`config.mk`:
```
export PLATFORM = asap7
export DESIGN_NAME = rle_prefetch_fifo
export DESIGN_NICKNAME = d
export VERILOG_FILES = /design/src/rtl/rle_prefetch_fifo.sv
export SDC_FILE = /design/constraint.sdc
export NUM_CORES = 1
export LEC_CHECK = 0
export ABC_AREA = 1
export BUFFER_PORTS_ARGS = -buffer_cell BUFx2_ASAP7_75t_R
export CORE_MARGIN = 2.5
export CORE_UTILIZATION = 45
export CORNER = BC
export CTS_CLUSTER_DIAMETER = 5
export DETAILED_ROUTE_END_ITERATION = 10
export GPL_TIMING_DRIVEN = 0
export SETUP_SLACK_MARGIN = 40.0
export SYNTH_ARGS = -nofsm -noshare
export SYNTH_HDL_FRONTEND = slang
export SYNTH_SLANG_ARGS = --single-unit
```
`constraint.sdc`:
```
# times in ps, capacitances in fF
create_clock -name clk -period 420 [get_ports clk]
set_clock_uncertainty 20 [all_clocks]
set_input_delay 42 -clock clk [delete_from_list [all_inputs] [get_ports clk]]
set_output_delay 42 -clock clk [all_outputs]
set_load 1 [all_outputs]
```
`src/rtl/rle_prefetch_fifo.sv`:
```
// rle_prefetch_fifo: keeps a small FIFO of flash words topped up for the RLE
// decoder. A fetch FSM issues start/continue read pulses to the SPI flash
// controller one word at a time. The decoder reads the FIFO head from a
// registered output. A decoder stop flushes the buffer and restarts the
// flash stream from address 0.
module rle_prefetch_fifo #(
  parameter int DEPTH      = 4,
  parameter int DATA_WIDTH = 16
) (
  input  logic                    clk,
  input  logic                    rst,
  input  logic                    enable,
  output logic                    spi_start_read,
  output logic                    spi_continue_read,
  output logic                    spi_stop_read,
  input  logic                    spi_busy,
  input  logic [DATA_WIDTH-1:0]   spi_data,
  input  logic                    dec_read_next,
  input  logic                    dec_stop,
  output logic                    dec_data_ready,
  output logic [DATA_WIDTH-1:0]   dec_data,
  output logic [$clog2(DEPTH):0]  level
);

  localparam int PTR_W = $clog2(DEPTH);
  localparam int CNT_W = PTR_W + 1;
  localparam logic [CNT_W-1:0] DEPTH_C = CNT_W'(DEPTH);
  localparam logic [CNT_W-1:0] CNT_ONE = CNT_W'(1);
  localparam logic [PTR_W-1:0] PTR_ONE = PTR_W'(1);

  // S_REQ is the cycle the request pulse is on the wire. spi_busy is not
  // trusted until the controller has had that cycle to raise it, so WAIT
  // starts one cycle after the pulse.
  typedef enum logic [1:0] {
    S_IDLE,
    S_REQ,
    S_WAIT,
    S_STOP
  } state_e;

  state_e                 state_q, state_d;
  logic                   streaming_q, streaming_d;
  logic                   stop_pend_q, stop_pend_d;
  logic                   start_q, start_d;
  logic                   cont_q, cont_d;
  logic                   stop_q, stop_d;
  logic [PTR_W-1:0]       rd_ptr_q, rd_ptr_d;
  logic [PTR_W-1:0]       wr_ptr_q, wr_ptr_d;
  logic [CNT_W-1:0]       count_q, count_d;
  logic                   ready_q, ready_d;
  logic [DATA_WIDTH-1:0]  data_q, data_d;
  logic                   push;
  logic                   pop;

  logic [DATA_WIDTH-1:0]  mem [DEPTH];

  // Next-state logic: fetch FSM, FIFO pointers/count and the next head word.
  always_comb begin
    // NOTE: every _d starts from its _q (pulses from 0) before any branch, so no path can infer a latch.
    state_d     = state_q;
    streaming_d = streaming_q;
    stop_pend_d = stop_pend_q;
    start_d     = 1'b0;
    cont_d      = 1'b0;
    stop_d      = 1'b0;
    rd_ptr_d    = rd_ptr_q;
    wr_ptr_d    = wr_ptr_q;
    count_d     = count_q;
    push        = 1'b0;
    pop         = 1'b0;

    if (dec_stop) begin
      // Flush wins over any pop or capture on this edge; the word still
      // in flight is dropped because WAIT is abandoned.
      state_d     = S_STOP;
      streaming_d = 1'b0;
      rd_ptr_d    = '0;
      wr_ptr_d    = '0;
      count_d     = '0;
      if (stop_q) begin
        // Stop already on the wire; just extend STOP.
        stop_pend_d = 1'b0;
      end else if (start_q || cont_q) begin
        // A request pulse is high right now; pulsing stop next cycle would
        // put two pulses back to back, so defer it by one cycle.
        stop_pend_d = 1'b1;
      end else begin
        stop_d      = 1'b1;
        stop_pend_d = 1'b0;
      end
    end else begin
      pop = dec_read_next && (count_q != '0);

      case (state_q)
        S_IDLE: begin
          if (enable && (count_q < DEPTH_C)) begin
            start_d     = !streaming_q;
            cont_d      = streaming_q;
            streaming_d = 1'b1;
            state_d     = S_REQ;
          end
        end
        S_REQ: begin
          state_d = S_WAIT;
        end
        S_WAIT: begin
          if (!spi_busy) begin
            push    = 1'b1;
            state_d = S_IDLE;
          end
        end
        S_STOP: begin
          if (stop_pend_q) begin
            stop_d      = 1'b1;
            stop_pend_d = 1'b0;
          end else begin
            state_d = S_IDLE;
          end
        end
        default: state_d = S_IDLE;
      endcase

      if (pop)  rd_ptr_d = rd_ptr_q + PTR_ONE;
      if (push) wr_ptr_d = wr_ptr_q + PTR_ONE;
      case ({push, pop})
        2'b10:   count_d = count_q + CNT_ONE;
        2'b01:   count_d = count_q - CNT_ONE;
        default: count_d = count_q;
      endcase
    end

    // Head word as seen after this edge. If every stored word is consumed
    // (or none was stored) the new head is the word being captured.
    ready_d = (count_d != '0);
    if (count_d == '0) begin
      data_d = '0;
    end else if ((count_q == '0) || (pop && (count_q == CNT_ONE))) begin
      data_d = spi_data;
    end else begin
      data_d = mem[rd_ptr_d];
    end
  end

  // State, pointer and registered-output flops with synchronous reset.
  always_ff @(posedge clk) begin
    // NOTE: sequential state uses <= so every flop samples the same pre-edge values.
    if (rst) begin
      state_q     <= S_IDLE;
      streaming_q <= 1'b0;
      stop_pend_q <= 1'b0;
      start_q     <= 1'b0;
      cont_q      <= 1'b0;
      stop_q      <= 1'b0;
      rd_ptr_q    <= '0;
      wr_ptr_q    <= '0;
      count_q     <= '0;
      ready_q     <= 1'b0;
      data_q      <= '0;
    end else begin
      state_q     <= state_d;
      streaming_q <= streaming_d;
      stop_pend_q <= stop_pend_d;
      start_q     <= start_d;
      cont_q      <= cont_d;
      stop_q      <= stop_d;
      rd_ptr_q    <= rd_ptr_d;
      wr_ptr_q    <= wr_ptr_d;
      count_q     <= count_d;
      ready_q     <= ready_d;
      data_q      <= data_d;
    end
  end

  // Word storage, written at the tail on each capture.
  always_ff @(posedge clk) begin
    // NOTE: the storage array is left out of reset; a slot is only read after it has been written, and dec_data is held at 0 while empty.
    if (push) mem[wr_ptr_q] <= spi_data;
  end

  assign spi_start_read    = start_q;
  assign spi_continue_read = cont_q;
  assign spi_stop_read     = stop_q;
  assign dec_data_ready    = ready_q;
  assign dec_data          = data_q;
  assign level             = count_q;

endmodule
```
Word-level counts from Yosys, hierarchy flattened
Memory sizes are Yosys's and may differ from the RTL's.
Cells that the tools add are included.
{"block": "totals", "register_bits": 31, "ramBits": 64, "mem_count": 1, "out_inout_bits": 23, "latch_bits": 0, "word_cells": 71, "mem_bits_ro": 0, "in_bits": 22}
{"block": "op_classes", "eq_ne": 9, "n_reduce_logical": 17, "mux": 26, "bitwise_logic": 2, "magnitude_cmp": 1, "div": 0, "multipliers": 0, "n_shift": 0, "add_sub_neg": 4}
{"memory": "mem", "words": 4, "width": 16, "read_ports": 1, "rd_ports_with_merged_regs": 0, "wr": 1, "line_no": "55", "source": "logic [DATA_WIDTH-1:0] mem [DEPTH];"}
{"operator": "2-to-1 mux 1 bit", "count": 16}
{"operator": "2-to-1 mux 16 bit", "count": 1}
{"operator": "2-to-1 mux 2 bit", "count": 6}
{"operator": "inequality test 3 bit, second input constant", "count": 3}
{"operator": "one-hot mux 2 bit (4 select lines)", "count": 1}
{"operator": "equality test 2 bit, second input constant", "count": 3}
{"operator": "zero test 3 bit", "count": 2}
{"operator": "one-hot mux 3 bit (2 select lines)", "count": 1}
{"operator": "nonzero test 3 bit", "count": 2}
{"operator": "adder 2 x 1 -> 2 bit, second input constant", "count": 2}
{"operator": "equality test 2 x 1 -> 1 bit, second input constant", "count": 2}
{"operator": "OR reduction 2 bit", "count": 2}
{"operator": "OR reduction 4 bit", "count": 1}
{"operator": "adder 3 x 1 -> 3 bit, second input constant", "count": 1}
{"operator": "equality test 3 x 1 -> 1 bit, second input constant", "count": 1}
{"operator": "logical AND 1 bit", "count": 3}
{"operator": "< comparator 3 bit, second input constant", "count": 1}
{"operator": "2-to-1 mux 3 bit", "count": 1}
{"operator": "AND reduction 3 bit", "count": 1}
{"operator": "subtractor 3 x 1 -> 3 bit, second input constant", "count": 1}
{"operator": "zero test 2 bit", "count": 1}
{"operator": "logical OR 1 bit", "count": 2}
{"operator": "inverter 1 bit", "count": 2}
{"operator": "AND reduction 2 bit", "count": 1}
{"operator": "other kinds (2)", "count": 2}

Logic depth before layout (Yosys ltp)
Gate-level depths: netlist (run 1).
{"block": "depth", "depth_word": 8, "ltp_mapped": 11, "mapped_depth_nobuf": 9}

Least setup slack after synthesis (run 1)
OpenSTA, ideal clock, no wires.
{"block": "synth_path", "path_type": "register to register", "start": "register count_q[2], in the netlist level[2]", "end": "register data_q[5], in the netlist dec_data[5]", "path_slack_ps": 168.1, "arrival_ps": 216.5, "path_buffers": 1, "path_stages_with_launch": 11, "setup_time_ps": 15.3, "t_required_ps": 384.7, "synth_period_minus_slack_ps": 251.9, "cell_sequence": "DFFHQNx1 INVx3 OAI21x1 NOR2x2 INVx2 NAND2x1 AO21x1 NOR2x2 BUFx12f OAI21x1 NOR2x2"}
{"block": "synth_via", "elab_chain_len": 7, "elab_cells_between_ends": 19, "cone_classes": "add/sub: 2; eq/ne: 3; mux: 6; reduce/logical: 7; memory: 1"}
{"item": "start, declared", "line_no": "49", "source": "logic [CNT_W-1:0] count_q, count_d;"}
{"item": "start signal, assigned", "line_no": "168", "source": "count_q <= count_d;"}
{"item": "parallel branches: the longest is 7 deep, another holds subtractor 3 x 1 -> 3 bit"}
{"item": "end signal, assigned", "line_no": "170", "source": "data_q <= data_d;"}
{"item": "end, declared", "line_no": "51", "source": "logic [DATA_WIDTH-1:0] data_q, data_d;"}
Parallel ways; which one is timed is not known.
A chain may end at the register's enable or synchronous reset.

Final worst setup path (run 1)
{"block": "layout_path", "start": "register count_q[1], in the netlist level[1]", "end": "register data_q[1], in the netlist dec_data[1]"}
Same word-level chain as after synthesis.

==> results of run 1 <==
[layer usage]
layer  vias to the layer above  GRT usage
M1                        1958          -
M5                           0    0.01859
M2                        2482     0.1328
M3                         145     0.1185
M4                          32    0.01999
M6                           0          0
M7                           -          0
[through the flow]
step	instances	hold slack, ps	cell area (um2)	setup slack [ps]	utilization
after floorplan	606	15.77	71.06	168.1	-
after global placement	740	16.25	76.89	147.1	0.5052
after detailed placement	740	17.98	76.89	144.4	0.5052
after CTS	759	1.700	79.14	146.6	0.5199
after global routing	759	1.983	79.14	133.2	0.5199
final	759	3.803	79.14	145.5	0.5199
[cells in the final DEF (no fill, tap or decap), drive strengths merged, types with 7 or more instances in the layout]
cell type and instances:
NOR2 91, NOR3 17, BUF 88, INV 127, NAND2 97, OAI21 20, OA21 7, DFFHQN 95
AOI21 39, AO21 69
[final cells by class]
type	count	area share
plain buffers	28	0.03261
clock buffers	13	0.02248
clock inverters	3	0.003132
inverters	124	0.07019
multi-input cells	359	0.4451
flip-flops and latches	95	0.3500
well taps	90	0.03316
repair buffers	47	0.04329
[critical path: stages (launching register included)]
cell	delay, ps
DFFHQNx1	50
NAND2x1	21
OAI21x1	34
INVx2	19
NAND2x1	9
AOI21x1	11
BUFx6f	19
INVx4	13
BUFx6f	20
AOI21x1	15
NOR3x1	11
NOR2x1	10
[worst paths after layout]
path | startpoint | endpoint | slack, ps | depth (start not counted)
setup / recovery | level[1] | dec_data[1] | 145 | 11
setup reg to reg | level[1] | dec_data[1] | 145 | 11
hold / removal | rst | stop_pend_q | 4 | 4
hold reg to reg | streaming_q | spi_continue_read | 18 | 1
[flip-flops by register name, indices dropped and copies added (netlist names)]
| signal | cells |
|---|---|
| dec_data | 16 |
| dec_data_ready | 1 |
| level | 3 |
| mem | 64 |
| rd_ptr_q | 2 |
| spi_continue_read | 1 |
| spi_start_read | 1 |
| spi_stop_read | 1 |
| state_q | 2 |
| stop_pend_q | 1 |
| streaming_q | 1 |
| wr_ptr_q | 2 |
[logic make-up after synthesis]
logic type	synth area share
simple gates	0.2983
buf+inv	0.1145
compound gates	0.1951
xor+xnor	0.002257
flops	0.3898
[power groups by stage]
stage,combinational [uW],sequential [uW],clock (uW)
after CTS,153,399,235
after floorplan,131,411,0
after global routing,160,400,245
final,152,399,232
after global placement,150,412,0
after detailed placement,151,412,0
==> flow_metrics.tcl, run 1 <==
set metrics [dict create \
    grt_overflow 0 \
    seqCellArea_um2 27.70 \
    diodes 0 \
    p_sw_frac 0.2807 \
    cts.clk_slew.worst_paths_ps 21 \
    worstPathArrival_ps 296 \
    grt_max_degree 16 \
    hold_buffers 3 \
    ir_worst_vdd_v 0.002130 \
    p_total_uw 782.2 \
    slew_violations 0 \
    io_pins 45 \
    cap_violations 0 \
    required_ps 442 \
    ctsResizeCount 0 \
    fp.dieArea_um2 308.6 \
    seqPwrFrac 0.510 \
    leakage_uw 0.04733 \
    synth_seq_area_share 0.3898 \
    synthesis.nets 628 \
    cts_tree "done" \
    area_growth_pct 11.37 \
    power_frac_clock 0.296 \
    tightest_slew_ps 81.84 \
    m3WireLength_um 689 \
    cts_setup_buffers 0 \
    numCtsBuffers 9 \
    crit_fanout 10 \
    power.switching_uw 219.5 \
    finalCritPeriodShare 0.6536 \
    start_util 0.4669 \
    power_frac_comb 0.194 \
    rows 45 \
    rsz0062_at_grt "no" \
    synthTopCellsByArea "DFFHQNx1, NAND2x1, NOR2x1" \
    startpoint_type "flop" \
    hp-class "input pin to flop" \
    clock-root-buffer "BUFx4" \
    synth_warnings 1 \
    cts.sinks 95 \
    finalSetupTns_ps 0 \
    die_width_um 17.57 \
    first_global_vias 4582 \
    yosys.cell_count.top_type "INVx1" \
    drcViolationCount 0 \
    drive_gt1_frac 0.1779 \
    dp_hpwl_um 1072 \
    core_area_um2 152.2 \
    final-hold-violation-count 0 \
    clock_latency_ps 49 \
    avgSynthCellArea_um2 0.1173 \
    place_congestion 0.5298 \
    via_count 4617 \
    critPathCaptureType "flop" \
    vias_per_cell 6.083 \
    internal-power_uw 562.6 \
    cts-htree-levels 3 \
    ys_ff_latch 95 \
    dr.max_layer_used "M5" \
    slew-limit-headroom 0.7442 \
    cts_max_path_buffers 2 \
    synthesis.area_um2 71.06 \
    setup_viol 0 \
    multi_input_area_um2 35.23 \
    power.density_nw_per_um2 9884 \
    drt_iter0_drc 63 \
    m4_length_um 114 \
    synth_common_cells "INVx1, DFFHQNx1, NAND2x1, NOR2x1, AO21x1" \
    synthCells 606 \
    port_buffers 44 \
    drt_first_pass_iters 4 \
    synth_top_area_cell "DFFHQNx1" \
    m2_length_um 616 \
    status "completed" \
    synth-async-reset-ratio 0 \
    grt_pass1_wl_um 2308 \
    ant_nets 0 \
    nets 686 \
    die_height_um 17.57 \
    synth.top_cell.area_share 0.3898 \
    synth.distinct_cells 29 \
    synthFlopType "DFFHQNx1" \
    avgRoutedWirePerCell_um 1.926 \
    critical_path_class "flop to flop" \
    max_freq_ghz 3.643 \
    nFillCells 881 \
    period_needed_ps 274.5 \
    wl_um 1462 \
    grt_use_total 0.05984 \
]
Note: power is estimated with default switching activity, not from simulation.
==> run 2, diff against run 1 <==
--- a/config.mk
+++ b/config.mk
@@ -5,7 +5,7 @@
 export SDC_FILE = /design/constraint.sdc
 export NUM_CORES = 1
 export LEC_CHECK = 0
-export ABC_AREA = 1
+export ABC_AREA = 0
 export BUFFER_PORTS_ARGS = -buffer_cell BUFx2_ASAP7_75t_R
 export CORE_MARGIN = 2.5
 export CORE_UTILIZATION = 45
@@ -13,6 +13,7 @@
 export CTS_CLUSTER_DIAMETER = 5
 export DETAILED_ROUTE_END_ITERATION = 10
 export GPL_TIMING_DRIVEN = 0
+export PLACE_DENSITY = 0.65
 export SETUP_SLACK_MARGIN = 40.0
 export SYNTH_ARGS = -nofsm -noshare
 export SYNTH_HDL_FRONTEND = slang
==> constraint.sdc (replaced) <==
# times in ps, capacitances in fF
create_clock -name clk -period 260 [get_ports clk]
set_clock_uncertainty 20 [all_clocks]
set_input_delay 26 -clock clk [delete_from_list [all_inputs] [get_ports clk]]
set_output_delay 26 -clock clk [all_outputs]
set_load 1 [all_outputs]
==> flow_metrics.tcl, run 2 <==
set metrics [dict create \
    placed_cells 614 \
    cts_tree "done" \
    start_util 0.4616 \
    finalSetupTns_ps 0 \
    numCtsBuffers 9 \
    drt_first_pass_iters 4 \
    clock-root-buffer "BUFx4" \
    power.density_nw_per_um2 16020 \
    synthCells 485 \
    core_area_um2 137.3 \
    ant_nets 0 \
    critPathCaptureType "flop" \
    io_pins 45 \
    drt_iter0_drc 81 \
    grt_pass1_wl_um 2263 \
    largest_reg_flops 64 \
    clock_latency_ps 49 \
    grt_use_total 0.06271 \
    via_count 4728 \
    vias_per_cell 6.716 \
    cts_max_path_buffers 2 \
    ys_ff_latch 95 \
    place_congestion 0.5353 \
    hp-class "input pin to flop" \
    worstHoldPathCells 5 \
    diodes 0 \
    max_freq_ghz 4.516 \
    worstPathArrival_ps 249 \
    wl_um 1453 \
    setup_viol 0 \
    synth_top_area_cell "DFFHQNx1" \
    drcViolationCount 0 \
    synthesis.area_um2 63.38 \
    die_height_um 16.87 \
    layout_common_cells "BUFx2, DFFHQNx1, OA21x2, INVx1, NAND2x1" \
    period_needed_ps 221.4 \
    rows 43 \
    yosys.cell_count.top_type "DFFHQNx1" \
    synthTopCellsByArea "DFFHQNx1, OA21x2, NAND2x1" \
    first_global_vias 4465 \
    dp_hpwl_um 948.6 \
    whs_ps 3.015 \
    required_ps 287 \
    fp.dieArea_um2 284.5 \
    startpoint_type "flop" \
    grt_overflow 0 \
    top_register "mem" \
    cts.clk_slew.worst_paths_ps 22 \
    fin_cells 704 \
    grt_max_degree 15 \
    drive_gt1_frac 0.5032 \
    final_common_cell "BUFx2" \
    status "completed" \
    setup_ws_ps 38.57 \
    cts-htree-levels 3 \
    ir_worst_vdd_v 0.005229 \
    avgRoutedWirePerCell_um 2.064 \
    rsz0062_at_grt "yes" \
    tightest_slew_ps 48.44 \
    p_total_uw 1240 \
    synthFlopType "DFFHQNx1" \
    cap_violations 0 \
    leakage_uw 0.05388 \
    synthesis.nets 507 \
    synth_warnings 1 \
    finalCritPeriodShare 0.8516 \
    synth_seq_area_share 0.4371 \
    rr_worst_depth 7 \
    avgSynthCellArea_um2 0.1307 \
    cts.sinks 95 \
    synth-async-reset-ratio 0 \
    synth.top_cell.area_share 0.4371 \
    slew_violations 0 \
    synth_common_cells "DFFHQNx1, OA21x2, INVx1, NAND2x1, NOR2x1" \
    synth.distinct_cells 30 \
    nets 635 \
    final-hold-violation-count 0 \
    area_growth_pct 22.11 \
    slew-limit-headroom 0.8486 \
    port_buffers 43 \
    die_width_um 16.87 \
    critical_path_class "flop to flop" \
    pre_cts_slack_ps 20.65 \
    crit_fanout 6 \
]
run 2: changes by cell type in the layout (fill, tap and decap cells not counted), moves of 32 or more:
cell / change
AO21x1: -48
NAND2x1: -45
NOR2x1: -48
INVx1: -68
OR2x2: +32
AOI21x1: -36
BUFx2: +50
OA21x2: +62
run 2: critical path: stages, from the launching register on:
cell and delay [ps]:
DFFHQNx1 40, BUFx6f 17, AND3x2 16, OR4x1 27, OA211x2 34, BUFx6f 17, AO221x2 24, OA211x2 22
run 2: repair_timing:
item / CTS / global route
endpoints found under the hold margin: 88 / 0
endpoints found under the setup margin: 63 / 65
gates resized for setup: 16 / 14
hold buffers: 60 / 0
pin swaps: 3 / 3
setup buffers: 9 / 5
run 2: power breakdown:
part / switching (uW) / internal (uW) / leakage, uW / total (uW)
clock: 185 / 169 / 0.00149 / 354
combinational: 85.6 / 140 / 0.0384 / 225
sequential: 38.4 / 622 / 0.0140 / 661
run 2: cells by family after synthesis:
| group | synth area share |
|---|---|
| and+or+nand+nor | 0.2222 |
| AOI/OAI and AO/OA | 0.2572 |
| xor gates and xnor gates | 0.005061 |
| buffers and inverters | 0.07844 |
| DFF | 0.4371 |
run 2: worst paths after layout:
path / start / end / slack, ps
setup / recovery: level[1] / dec_data[11] / 39
hold / removal: rst / spi_stop_read / 3
setup reg to reg: level[1] / dec_data[11] / 39
hold reg to reg: streaming_q / spi_start_read / 17
run 2: layer usage:
layer	GRT usage	up-vias	routed length [um]
M7	0	-	0
M6	0	0	0
M5	0.02166	0	49
M4	0.01661	40	123
M3	0.1251	244	695
M2	0.1405	2571	585
M1	-	1873	-
run 2: area by class of cell:
type                            count  area, um2
Buffer                             31      3.164
Tap cell                           86      2.508
Inverter                           52      2.289
Multi-Input combinational cell    307      31.03
Clock buffer                       15      1.808
Clock inverter                      1    0.07290
Sequential cell                    95      27.73
Timing Repair Buffer              117      8.792
Fill cell                         737      59.91
run 2: per-stage QoR:
stage,utilization,cell area [um2]
CTS,0.5577,76.57
finish,0.5637,77.39
global route,0.5637,77.39
global placement,0.5028,69.04
detailed placement,0.5028,69.04
floorplan,-,63.39
==> run 3, diff against run 2 <==
--- a/config.mk
+++ b/config.mk
@@ -14,6 +14,7 @@
 export DETAILED_ROUTE_END_ITERATION = 10
 export GPL_TIMING_DRIVEN = 0
 export PLACE_DENSITY = 0.65
+export RECOVER_POWER = 50
 export SETUP_SLACK_MARGIN = 40.0
 export SYNTH_ARGS = -nofsm -noshare
 export SYNTH_HDL_FRONTEND = slang
==> flow_metrics.tcl, run 3 (synthesized netlist as in run 2, its figures left out) <==
set metrics [dict create \
    max_freq_ghz 4.232 \
    critPathBufInv 3 \
    finalSetupTns_ps 0 \
    avgRoutedWirePerCell_um 2.061 \
    cts.clk_slew.worst_paths_ps 21 \
    ant_nets 0 \
    period_needed_ps 236.3 \
    first_global_vias 4465 \
    wl_um 1451 \
    io_pins 45 \
    design_area_um2 76.79 \
    layout_common_cells "BUFx2, DFFHQNx1, OA21x2, INVx1, NAND2x1" \
    final-hold-violation-count 0 \
    nFillCells 742 \
    start_util 0.4616 \
    drt_first_pass_iters 3 \
    tightest_slew_ps 63.66 \
    cp_slowest_cell "DFFHQNx1" \
    crit_fanout 10 \
    slowest_delay_ps 36 \
    cts_max_path_buffers 2 \
    p_total_uw 1239 \
    dp_hpwl_um 948.6 \
    hp-class "input pin to flop" \
    cts_tree "done" \
    grt_max_degree 15 \
    finalCritPeriodShare 0.9088 \
    vias_per_cell 6.717 \
    cts-htree-levels 3 \
    rows 43 \
    fp.dieArea_um2 284.5 \
    nets 635 \
    die_width_um 16.87 \
    place_congestion 0.5353 \
    port_buffers 43 \
    power.density_nw_per_um2 16130 \
    cp_common_cell "OA211x2" \
    cts.sinks 95 \
    numCtsBuffers 9 \
    required_ps 281 \
    via_count 4729 \
    status "completed" \
    area_growth_pct 21.16 \
    top_register "mem" \
    fin_cells 704 \
    leakage_uw 0.05225 \
    die_height_um 16.87 \
    placed_cells 614 \
    final_common_cell "BUFx2" \
    rsz0062_at_grt "yes" \
    clock-root-buffer "BUFx4" \
    setup_viol 0 \
    cp_top_family "compound AO/OA/AOI/OAI gates" \
    drt_iter0_drc 86 \
    critical_path_class "flop to flop" \
    drcViolationCount 0 \
    worstPathArrival_ps 257 \
    grt_use_total 0.06271 \
    grt_pass1_wl_um 2263 \
    slew_violations 0 \
    utilization 0.5593 \
    diodes 0 \
    critPathCaptureType "flop" \
    ir_worst_vdd_v 0.005227 \
    cap_violations 0 \
    crit_chain "BUFx3, INVx1, AO31x2, OA211x2, BUFx6f, AO221x1, OA211x2" \
    core_area_um2 137.3 \
    grt_overflow 0 \
    startpoint_type "flop" \
    clock_latency_ps 50 \
    slew-limit-headroom 0.8011 \
    drive_gt1_frac 0.4935 \
    largest_reg_flops 64 \
    placed_cell_area_um2 69.04 \
]
run 3: changes by cell type in the layout (fill, tap and decap cells not counted), moves of 3 or more:
cell,before,now
OR4x1,3,6
OR4x2,3,0
BUFx2,117,130
BUFx3,20,13
BUFx6f,10,5
run 3: worst min-delay path, stage by stage:
cell and delay, ps:
BUFx2 10, BUFx2 11, BUFx2 13, BUFx2 18, AOI21x1 7
run 3: final timing paths:
check                    from              to  slack (ps)  cells past startpoint
setup / recovery  rd_ptr_q[1]    dec_data[14]          24                      7
hold / removal            rst   spi_stop_read           4                      5
setup reg to reg  rd_ptr_q[1]    dec_data[14]          24                      7
hold reg to reg   streaming_q  spi_start_read          17                      1
run 3: layout make-up:
class | instances | area, um2 | area share
Sequential cell | 95 | 27.73 | 0.3611
Multi-Input combinational cell | 307 | 30.95 | 0.4031
Buffer | 31 | 2.697 | 0.03512
Inverter | 52 | 2.274 | 0.02962
Tap cell | 86 | 2.508 | 0.03266
Clock inverter | 1 | 0.07290 | 0.0009493
Timing Repair Buffer | 117 | 8.748 | 0.1139
Clock buffer | 15 | 1.808 | 0.02354
run 3: power breakdown:
group	internal, uW	total [uW]	leakage (uW)	switching [uW]
Clock	169	353	0.00149	184
Sequential	622	661	0.0140	38.3
Combinational	139	224	0.0368	85.5
run 3: per-layer routing:
metal  wire [um]  track usage
M7             0            0
M6             0            0
M5            49      0.02166
M4           122      0.01661
M3           698       0.1251
M2           580       0.1405
run 3: what timing repair did:
action	CTS	global route
pin swaps	3	3
hold buffers	60	0
hold endpoints to repair	88	0
gates resized for setup	16	14
endpoints found under the setup margin	63	65
setup buffers	9	5
run 3: through the flow:
stage | setup WS (ps) | hold slack, ps
floorplan | 41.06 | 9.580
global placement | 21.92 | 15.78
detailed placement | 20.65 | 16.71
CTS | 36.13 | 1.069
global route | 19.00 | 2.597
finish | 23.71 | 3.658
